==> config.mk <==
export PLATFORM = asap7
export DESIGN_NAME = mcycle_param
export DESIGN_NICKNAME = d
export VERILOG_FILES = /design/src/rtl/mcycle_param.sv
export SDC_FILE = /design/constraint.sdc
export NUM_CORES = 1
export LEC_CHECK = 0
export CORE_AREA = 1 1 61.7 31.6
export CORNER = TC
export DETAILED_ROUTE_END_ITERATION = 16
export DIE_AREA = 0 0 62.7 32.6
export DONT_BUFFER_PORTS = 1
export PLACE_DENSITY_LB_ADDON = 0.2
export REMOVE_ABC_BUFFERS = 1
export SLEW_MARGIN = 20
export SYNTH_ARGS = -nofsm -noshare
export SYNTH_HDL_FRONTEND = slang
export SYNTH_SLANG_ARGS = --single-unit
==> constraint.sdc <==
# times in ps, capacitances in fF
create_clock -name CLK -period 1660 [get_ports CLK]
set_clock_uncertainty 20 [all_clocks]
set_input_delay 332 -clock CLK [delete_from_list [all_inputs] [get_ports CLK]]
set_output_delay 332 -clock CLK [all_outputs]
set_load 3 [all_outputs]
==> src/rtl/mcycle_param.sv <==
// mcycle_param: WIDTH-bit multi-cycle multiply (shift-add) / divide (restoring) on magnitudes.
// Latency: WIDTH Busy cycles then a one-cycle Done; divide-by-zero skips straight to Done.
// No backpressure: the pipeline stalls on Busy. MCYCLE_EARLY_TERM_EN shortens multiplies.
module mcycle_param #(
  parameter int WIDTH = 32,
  parameter int CNT_W = $clog2(WIDTH) + 1
) (
  input  logic             CLK,
  input  logic             RESET,
  input  logic             Start,
  input  logic [1:0]       MCycleOp,
  input  logic [WIDTH-1:0] Operand1,
  input  logic [WIDTH-1:0] Operand2,
  output logic [WIDTH-1:0] Result1,
  output logic [WIDTH-1:0] Result2,
  output logic             Busy,
  output logic             Done,
  output logic             DivByZero
);

  typedef enum logic [1:0] {S_IDLE, S_COMPUTE, S_DONE} state_t;

  state_t             state;
  logic               is_div;
  logic [CNT_W-1:0]   count;
  logic [2*WIDTH-1:0] acc;
  logic [2*WIDTH-1:0] mcand;
  logic [WIDTH-1:0]   mplier;
  logic [WIDTH-1:0]   quo;
  logic [WIDTH-1:0]   rem;
  logic [WIDTH-1:0]   dvsr;
  logic               neg_lo;
  logic               neg_hi;

  logic               sign1, sign2;
  logic [WIDTH-1:0]   mag1, mag2;

  always_comb begin
    sign1 = ~MCycleOp[0] & Operand1[WIDTH-1];
    sign2 = ~MCycleOp[0] & Operand2[WIDTH-1];
    mag1  = sign1 ? -Operand1 : Operand1;
    mag2  = sign2 ? -Operand2 : Operand2;
  end

  logic [2*WIDTH-1:0] acc_nxt, prod_fin;
  logic [WIDTH:0]     rem_sh;
  logic [WIDTH-1:0]   rem_sub, rem_nxt, quo_nxt, quo_fin, rem_fin;
  logic               rem_ge;
  logic               last_iter;

  // One iteration of each algorithm, plus the sign-corrected result if it is the last.
  always_comb begin
    acc_nxt  = mplier[0] ? acc + mcand : acc;
    prod_fin = neg_lo ? -acc_nxt : acc_nxt;
    rem_sh   = {rem, quo[WIDTH-1]};
    rem_ge   = (rem_sh >= {1'b0, dvsr});
    rem_sub  = rem_sh[WIDTH-1:0] - dvsr;
    rem_nxt  = rem_ge ? rem_sub : rem_sh[WIDTH-1:0];
    quo_nxt  = {quo[WIDTH-2:0], rem_ge};
    quo_fin  = neg_lo ? -quo_nxt : quo_nxt;
    rem_fin  = neg_hi ? -rem_nxt : rem_nxt;
    last_iter = (count == CNT_W'(WIDTH - 1));
`ifdef MCYCLE_EARLY_TERM_EN
    if (!is_div && ((mplier >> 1) == '0))
      last_iter = 1'b1;
`endif
  end

  always_ff @(posedge CLK or posedge RESET) begin
    if (RESET) begin
      state     <= S_IDLE;
      is_div    <= 1'b0;
      count     <= '0;
      acc       <= '0;
      mcand     <= '0;
      mplier    <= '0;
      quo       <= '0;
      rem       <= '0;
      dvsr      <= '0;
      neg_lo    <= 1'b0;
      neg_hi    <= 1'b0;
      Result1   <= '0;
      Result2   <= '0;
      Busy      <= 1'b0;
      Done      <= 1'b0;
      DivByZero <= 1'b0;
    end else begin
      Done <= 1'b0;
      case (state)
        S_IDLE, S_DONE: begin
          if (Start) begin
            is_div <= MCycleOp[1];
            count  <= '0;
            if (MCycleOp[1] && (Operand2 == '0)) begin
              Result1   <= '1;
              Result2   <= Operand1;
              DivByZero <= 1'b1;
              Done      <= 1'b1;
              state     <= S_DONE;
            end else begin
              acc    <= '0;
              mcand  <= {{WIDTH{1'b0}}, mag1};
              mplier <= mag2;
              quo    <= mag1;
              rem    <= '0;
              dvsr   <= mag2;
              neg_lo <= sign1 ^ sign2;
              // Remainder takes the dividend's sign; product/quotient take the XOR.
              neg_hi <= MCycleOp[1] ? sign1 : (sign1 ^ sign2);
              Busy   <= 1'b1;
              state  <= S_COMPUTE;
            end
          end else begin
            state <= S_IDLE;
          end
        end
        S_COMPUTE: begin
          count <= count + CNT_W'(1);
          if (is_div) begin
            rem <= rem_nxt;
            quo <= quo_nxt;
          end else begin
            acc    <= acc_nxt;
            mcand  <= mcand << 1;
            mplier <= mplier >> 1;
          end
          if (last_iter) begin
            Result1   <= is_div ? quo_fin : prod_fin[WIDTH-1:0];
            Result2   <= is_div ? rem_fin : prod_fin[2*WIDTH-1:WIDTH];
            DivByZero <= 1'b0;
            Done      <= 1'b1;
            Busy      <= 1'b0;
            state     <= S_DONE;
          end
        end
        default: state <= S_IDLE;
      endcase
    end
  end

endmodule

==> qor.csv, run 1 <==
metric;value;unit
Root Buffer;BUFx16f;
Reg clk slew, reported paths;20;ps
Worst-Margin Slew;289;ps
top post-synthesis cells by area;DFFASRHQNx1 25%, XNOR2x2 7.3%, AO21x1 5.7%;
htree depth;1;
leakage power;396;nW
nets;4179;
grt total ovfl;0;
sequential fraction of the synthesis area;24.7;%
cell taking the most area after synthesis;DFFASRHQNx1;
Worst path slowest cell;OR4x1;
XOR/XNOR Fraction of Synth Area;11.1;%
share of layout cells above drive strength 1;33.0;%
final hold vios;0;
critical path data required time;1697;ps
largest family of logic cells by synthesized area;compound AO/OA/AOI/OAI gates;
ANT nets after route;0;
Crit Path Max Fanout;32;
die width;62.7;um
GP Congestion;0.669;
GRT Total Usage;10.7;%
final worst path period share;61.3;%
die height;32.6;um
outcome;finished, final reports clean;
IO Pins;136;
Via-to-Cell Ratio;9.71;
Core Util, Final;28.7;%
critical path class;input port to register;
via count;43300;
share of the synthesized area in the top cell type;24.7;%
Async SR Flop Fraction;100;%
Final min period;1018;ps
vias in the first global route;33200;
Mapped Area;513;um^2
total power draw;2.95;mW
Worst Hold Depth;1;
Simple-Gate Fraction of Synth Area;25.0;%
global-route wire length before repair;25600;um
WHS;36.4;ps
area of the core;1850;um^2
Synth Register Bits;334;
post-synthesis adder-cell area fraction;0.898;%
Final Slew Violations;0;
WL final;19200;um
largest net degree at the start of global routing;76;
final setup fails;0;
dpl hpwl;15000;um
port buffer count;0;
FMAX;0.982;GHz
setup ws final;642;ps
TNS Setup;0;ps
number of post-CTS setup repair buffers;0;
worst vdd ir;1830;uV
Synth Instances;4011;
Starting Density;27.7;%
Worst path max stage delay;65;ps
CP endpoint kind;register;
Worst Hold Class;register to register;
M2 Routed Length;8880;um
WL per Instance;4.30;um
clock sink total;334;
most frequent CP cell;OR4x1;
max cap viols;0;
relative slew slack;9.59;%
number of fill cells;8480;
Syn. warnings;1;
kind of start point of the critical path;input port;
Post-route DRC;0;
M4 wire length;3240;um
cts repair resizes;0;
Max Used Layer;M6;
Post-synth top flop;DFFASRHQNx1;
hold buffer count at CTS;0;
dpl ws;550;ps
Crit path arrival time;1056;ps
diode count;0;
count of cell types in the netlist;53;
Mean Syn Cell Area;0.128;um^2
number of DRC markers in iteration 0;1083;
CTS Buf Count;20;
worst-case reg-to-reg path depth;16;
Area Growth Syn to Fin;3.42;%
Bufs on Longest Clock Path;3;
row count;113;
CTS tree;built;
later-pin clock latency in the skew report;92;ps
Initial DRT Pass Iterations;4;
RSZ-0062 raised after global routing;no;
M3 Routed Length;6640;um
cell breakdown of the critical path;OR5x1, OR4x1, OR4x1, OR4x1, OR4x1, OR2x2, OR4x1, NOR2x1, AND3x1, NAND2x1, OA21x2, BUFx3, BUFx16f, OA211x2, AOI21x1;
PwrDens;5560;nW/um^2
post-synthesis compound-gate area fraction;31.2;%
die area;2040;um^2
==> layer usage <==
layer,vias to the layer above,GRT usage (%)
M1,14300,-
M2,25200,30.4
M3,3485,14.7
M4,248,6.85
M5,11,1.33
M6,0,0.250
M7,-,0
==> placed cells by master, fill, tap and decap left out, types with 83 or more instances in the layout <==
master / Yosys / routed
AND2x2: 304 / 304
AND3x1: 172 / 172
AO21x1: 333 / 332
AOI21x1: 118 / 118
DFFASRHQNx1: 334 / 334
INVx1: 289 / 285
NAND2x1: 245 / 245
NOR2x1: 83 / 83
OA211x2: 164 / 164
OA21x2: 210 / 210
OAI21x1: 110 / 110
OAI22x1: 99 / 99
OR2x2: 100 / 100
OR3x1: 147 / 147
OR4x1: 90 / 90
TIEHIx1: 1 / 334
XNOR2x2: 235 / 235
XOR2x2: 117 / 117
==> critical path: cells and delay by family <==
family	cells	cell delay, ps
buffers and inverters	2	81
AND/OR/NAND/NOR	10	493
AO/OA/AOI/OAI	3	103
==> worst paths after layout <==
kind | from | slack, ps | endpoint
max | Operand2[4] | 642 | mcand[9]$_DFFE_PP0P_
min | Result2[16]$_DFFE_PP0P_ | 36 | Result2[16]$_DFFE_PP0P_
max reg2reg | mcand[0]$_DFFE_PP0P_ | 757 | Result2[16]$_DFFE_PP0P_
min reg2reg | Result2[16]$_DFFE_PP0P_ | 36 | Result2[16]$_DFFE_PP0P_
max in group asynchronous | RESET | 1080 | mcand[60]$_DFFE_PP0P_
min in group asynchronous | RESET | 229 | quo[2]$_DFFE_PP0P_
==> synth_stat cells (11+ instances only) <==
cell type,n
DFFASRHQNx1,334
AO21x1,333
AND2x2,304
INVx1,289
BUFx2,272
NAND2x1,245
XNOR2x2,235
OA21x2,210
AND3x1,172
OA211x2,164
OR3x1,147
AOI21x1,118
XOR2x2,117
OAI21x1,110
OR2x2,100
OAI22x1,99
OR4x1,90
NOR2x1,83
AND4x1,81
AO32x1,73
AO221x1,44
AOI211x1,44
AND5x1,39
MAJx2,32
NOR3x1,31
NAND3x1,30
OA22x2,27
AO211x2,23
AO22x1,22
AO31x2,22
OR5x1,21
OA31x2,18
AOI221x1,11
AOI22x1,11
==> cell families after synthesis <==
| family | count (synthesis) |
|---|---|
| xor+xnor | 355 |
| other cells | 1 |
| compound gates | 1340 |
| fa+ha+maj | 34 |
| flops | 334 |
| buf+inv | 588 |
| simple gates | 1359 |
==> flip-flops by register name (all words and copies together) (netlist names), 2 cells and up <==
| name | count |
|---|---|
| Result1 | 32 |
| state | 2 |
| dvsr | 32 |
| count | 6 |
| quo | 32 |
| Result2 | 32 |
| rem | 32 |
| acc | 64 |
| mcand | 64 |
| mplier | 32 |
==> power by group <==
group	internal (mW)	total (mW)	switching [mW]
sequential	0.373	0.557	0.184
combinational	0.948	2.16	1.21
clock	0.133	0.237	0.103
total	1.45	2.95	1.49
==> metrics by stage <==
step | cells | instance area (um^2)
after floorplan | 4045 | 504
after global placement | 4423 | 518
after detailed placement | 4423 | 518
after CTS | 4458 | 529
after global routing | 4462 | 531
final | 4462 | 531
==> cell type report <==
| class | instances | area (um^2) | share of cell area, % |
|---|---|---|---|
| Clock buffer | 25 | 9.56 | 1.80 |
| Clock inverter | 10 | 1.62 | 0.305 |
| Inverter | 289 | 12.7 | 2.40 |
| Multi-Input combinational cell | 3088 | 350 | 66.0 |
| Sequential cell | 334 | 127 | 23.9 |
| Tap cell | 341 | 9.94 | 1.87 |
| Tie cell | 334 | 14.6 | 2.75 |
| Timing Repair Buffer | 41 | 5.34 | 1.01 |
Note: power is estimated with default switching activity, not from simulation.
==> inputs of run 2 (changes only) <==
==> constraint.sdc (replaced) <==
# times in ps, capacitances in fF
create_clock -name CLK -period 900 [get_ports CLK]
set_clock_uncertainty 20 [all_clocks]
set_input_delay 180 -clock CLK [delete_from_list [all_inputs] [get_ports CLK]]
set_output_delay 180 -clock CLK [all_outputs]
set_load 3 [all_outputs]
==> qor.csv, run 2 (synthesis gave the netlist of run 1 again) <==
metric;value;unit
FF-to-FF End;Result2[22]$_DFFE_PP0P_;
R2R setup slack;74;ps
M2 Routed Length;8890;um
M4 wire length;3560;um
critical path class;register to register;
Final min period;826;ps
worst-case reg-to-reg path depth;17;
row count;113;
worst hold endpoint;Result2[16]$_DFFE_PP0P_;
via count;44200;
FMAX;1.21;GHz
die height;32.6;um
number of post-CTS setup repair buffers;0;
critical path launch point;mcand[1]$_DFFE_PP0P_;
leakage power;401;nW
dpl hpwl;15400;um
Post-route DRC;0;
port buffer count;0;
Worst Hold Depth;1;
share of layout cells above drive strength 1;33.5;%
placed cell count;4456;
dpl ws;56.4;ps
number of DRC markers in iteration 0;1382;
htree depth;1;
max cap viols;0;
later-pin clock latency in the skew report;91;ps
r2r startpoint;mcand[1]$_DFFE_PP0P_;
nets;4212;
Area Growth Syn to Fin;3.88;%
Via-to-Cell Ratio;9.83;
WL per Instance;4.36;um
Initial DRT Pass Iterations;4;
TNS Setup;0;ps
Layout Cells excl Fill;4495;
setup ws final;74.0;ps
min-delay src;Result2[16]$_DFFE_PP0P_;
Max Used Layer;M6;
CTS Buf Count;20;
worst vdd ir;3630;uV
Worst-Margin Slew;245;ps
GP Congestion;0.657;
die area;2040;um^2
WL final;19600;um
PwrDens;10300;nW/um^2
diode count;0;
final hold vios;0;
vias in the first global route;33800;
Reg clk slew, reported paths;21;ps
global-route wire length before repair;26100;um
Core Util, Final;28.8;%
ANT nets after route;0;
Worst Hold Class;register to register;
cts repair resizes;0;
Root Buffer;BUFx16f;
relative slew slack;23.3;%
GRT Total Usage;10.9;%
CTS tree;built;
Starting Density;27.7;%
grt total ovfl;0;
largest net degree at the start of global routing;85;
RSZ-0062 raised after global routing;no;
IO Pins;136;
CP endpoint kind;register;
final instance area;533;um^2
WHS;36.7;ps
M3 Routed Length;6790;um
final setup fails;0;
hold buffer count at CTS;0;
final worst path period share;91.8;%
Crit Path Max Fanout;10;
total power draw;5.49;mW
clock sink total;334;
outcome;finished, final reports clean;
die width;62.7;um
Final Slew Violations;0;
biggest regs;acc (64), mcand (64);
placed cell areas;522;um^2
kind of start point of the critical path;register;
Bufs on Longest Clock Path;3;
critical path data required time;948;ps
area of the core;1850;um^2
leading cell types in the layout, fill and taps excluded;334 x DFFASRHQNx1, 334 x TIEHIx1, 332 x AO21x1;
Crit path arrival time;874;ps
==> run 2: where the power goes <==
group	total (mW)	internal [mW]	switching, mW
sequential	1.03	0.689	0.338
clock	0.426	0.244	0.181
combinational	4.03	1.77	2.26
total	5.49	2.70	2.78
==> run 2: area by class of cell <==
| type | instances | area, um^2 |
|---|---|---|
| clock buffers | 30 | 9.83 |
| well taps | 341 | 9.94 |
| fillers | 8531 | 1320 |
| inverters | 289 | 12.7 |
| multi-input cells | 3088 | 350 |
| tie cells | 334 | 14.6 |
| flip-flops and latches | 334 | 127 |
| clock inverters | 5 | 0.452 |
| repair buffers | 74 | 8.63 |
==> run 2: worst max path at each step <==
stage                                    endpoint  slack (ps)  cells past startpoint
after floorplan                quo[0]$_DFFE_PP0P_        -435                      5
after global placement      mcand[46]$_DFFE_PP0P_          63                     14
after detailed placement      acc[13]$_DFFE_PP0P_          56                     14
after CTS                 Result2[22]$_DFFE_PP0P_          88                     17
after global routing      Result2[22]$_DFFE_PP0P_          57                     17
final                     Result2[22]$_DFFE_PP0P_          74                     17
==> run 2: per-layer routing <==
layer	global-route usage [%]	up-vias
M1	-	14400
M2	30.3	25800
M3	15.2	3723
M4	7.84	289
M5	1.20	8
M6	0.107	0
M7	0	-
==> run 2: worst max-delay path, stage by stage, from the launching register on <==
cell and delay [ps]:
DFFASRHQNx1 77, INVx1 25, FAx1 37, OA211x2 51, OR5x1 64, AOI21x1 54
AOI211x1 40, BUFx3 35, AOI21x1 54, OR5x1 44, AND5x1 53, NOR2x1 20
AND5x1 41, AND5x1 48, AO21x1 31, XOR2x2 40, AND2x2 27, OA21x2 24
==> inputs of run 3 (changes only) <==
==> constraint.sdc (replaced) <==
# times in ps, capacitances in fF
create_clock -name CLK -period 900 [get_ports CLK]
set_clock_uncertainty 20 [all_clocks]
set_input_delay 270 -clock CLK [delete_from_list [all_inputs] [get_ports CLK]]
set_output_delay 270 -clock CLK [all_outputs]
set_load 3 [all_outputs]
==> qor.csv, run 3 (synthesis gave the netlist of run 1 again) <==
metric;value;unit
number of DRC markers in iteration 0;1169;
Switch Pwr;2.79;mW
crit path to;Result1[17]$_DFFE_PP0P_;
die height;32.6;um
Sw Share;50.2;%
kind of start point of the critical path;input port;
placed cell areas;526;um^2
Via-to-Cell Ratio;9.62;
RSZ-0062 raised after global routing;no;
ANT nets after route;0;
Clk pwr share;8.0;%
number of post-CTS setup repair buffers;0;
grt total ovfl;0;
Crit path arrival time;902;ps
critical path launch point;Operand2[4];
CTS Buf Count;20;
share of layout cells above drive strength 1;34.2;%
Logic pwr share;73.7;%
later-pin clock latency in the skew report;91;ps
worst vdd ir;3620;uV
leading cell types in the layout, fill and taps excluded;334 x DFFASRHQNx1, 334 x TIEHIx1, 332 x AO21x1;
hold buffer count at CTS;0;
worst-case reg-to-reg path depth;17;
M2 Routed Length;8840;um
min-delay src;mplier[27]$_DFFE_PP0P_;
nets;4253;
port buffer count;0;
outcome;finished, final reports clean;
row count;113;
M3 Routed Length;6650;um
IO Pins;136;
leakage power;412;nW
GP Congestion;0.657;
WHS;37.1;ps
die area;2040;um^2
relative slew slack;30.4;%
htree depth;1;
final worst path period share;95.3;%
FF-to-FF End;Result2[28]$_DFFE_PP0P_;
area of the core;1850;um^2
Bufs on Longest Clock Path;3;
Worst Hold Class;register to register;
M4 wire length;3550;um
Starting Density;27.7;%
CTS tree;built;
Root Buffer;BUFx16f;
global-route wire length before repair;26000;um
diode count;0;
final instance area;540;um^2
largest net degree at the start of global routing;102;
sequential share of power;18.4;%
WL final;19400;um
Core Util, Final;29.2;%
Reg clk slew, reported paths;17;ps
FMAX;1.17;GHz
Area Growth Syn to Fin;5.18;%
clock sink total;334;
via count;43700;
vias in the first global route;33900;
Initial DRT Pass Iterations;4;
Worst-Margin Slew;223;ps
PwrDens;10300;nW/um^2
biggest regs;acc (64), mcand (64);
Final Slew Violations;0;
Pint;2.76;mW
WL per Instance;4.29;um
number of fill cells;8489;
Final min period;857;ps
Post-route DRC;0;
GRT Total Usage;10.9;%
critical path data required time;945;ps
final hold vios;0;
final setup fails;0;
max cap viols;0;
CP endpoint kind;register;
total power draw;5.56;mW
r2r startpoint;mcand[0]$_DFFE_PP0P_;
dpl hpwl;15600;um
die width;62.7;um
critical path class;input port to register;
cts repair resizes;0;
Crit Path Max Fanout;42;
R2R setup slack;45;ps
## run 3: worst min path at each step
| stage | endpoint | slack [ps] | cells past startpoint |
|---|---|---|---|
| 5_1_grt | Result2[27]$_DFFE_PP0P_ | 39 | 1 |
| 3_5_place_dp | Result2[27]$_DFFE_PP0P_ | 38 | 1 |
| 2_1_floorplan | Result2[5]$_DFFE_PP0P_ | 35 | 1 |
| 6_report | mplier[27]$_DFFE_PP0P_ | 37 | 1 |
| 4_1_cts | Result2[27]$_DFFE_PP0P_ | 37 | 1 |
| 3_3_place_gp | Result2[27]$_DFFE_PP0P_ | 37 | 1 |
## run 3: layout make-up
cell class | count | area, um^2 | area share [%]
multi-input combinational | 3088 | 350 | 64.9
sequential | 334 | 127 | 23.5
tie | 334 | 14.6 | 2.71
timing repair buffer | 115 | 13.9 | 2.58
inverter | 289 | 12.7 | 2.36
tap | 341 | 9.94 | 1.84
clock buffer | 25 | 9.49 | 1.76
clock inverter | 11 | 2.16 | 0.400
## run 3: metal layers
metal  vias up  share of wire (%)  global-route usage, %
M1       14500                  -                      -
M4         283                 18                   7.63
M6           0              0.062                      0
M3        3653                 34                   14.9
M2       25200                 45                   30.5
M7           -                  0                      0
M5          12                2.1                   1.32
## run 3: power groups by stage
stage               Clock, mW  Combinational [mW]  Sequential [mW]
CTS                     0.446                4.01             1.02
floorplan                   0                3.22             1.03
global route            0.461                4.22             1.04
detailed placement          0                4.00             1.03
global placement            0                4.00             1.03
finish                  0.442                4.09             1.02
## run 3: metrics by stage
stage	setup slack [ps]	TNS (ps)	instances
2_1_floorplan	-435	-175494	4045
3_3_place_gp	-4.93	-77.9	4497
3_5_place_dp	-11.4	-506	4497
4_1_cts	64.4	0	4533
5_1_grt	34.9	0	4537
6_report	42.5	0	4537
## run 3: worst max-delay path, cell delays in order
cell     delay, ps
OR5x1           58
OR4x1           63
OR4x1           66
OR4x1           49
OR4x1           42
OR2x2           36
OR4x1           48
NOR2x1          19
AND3x1          42
BUFx3           27
AOI21x1         15
BUFx6f          39
AO32x1          61
NOR2x1          11
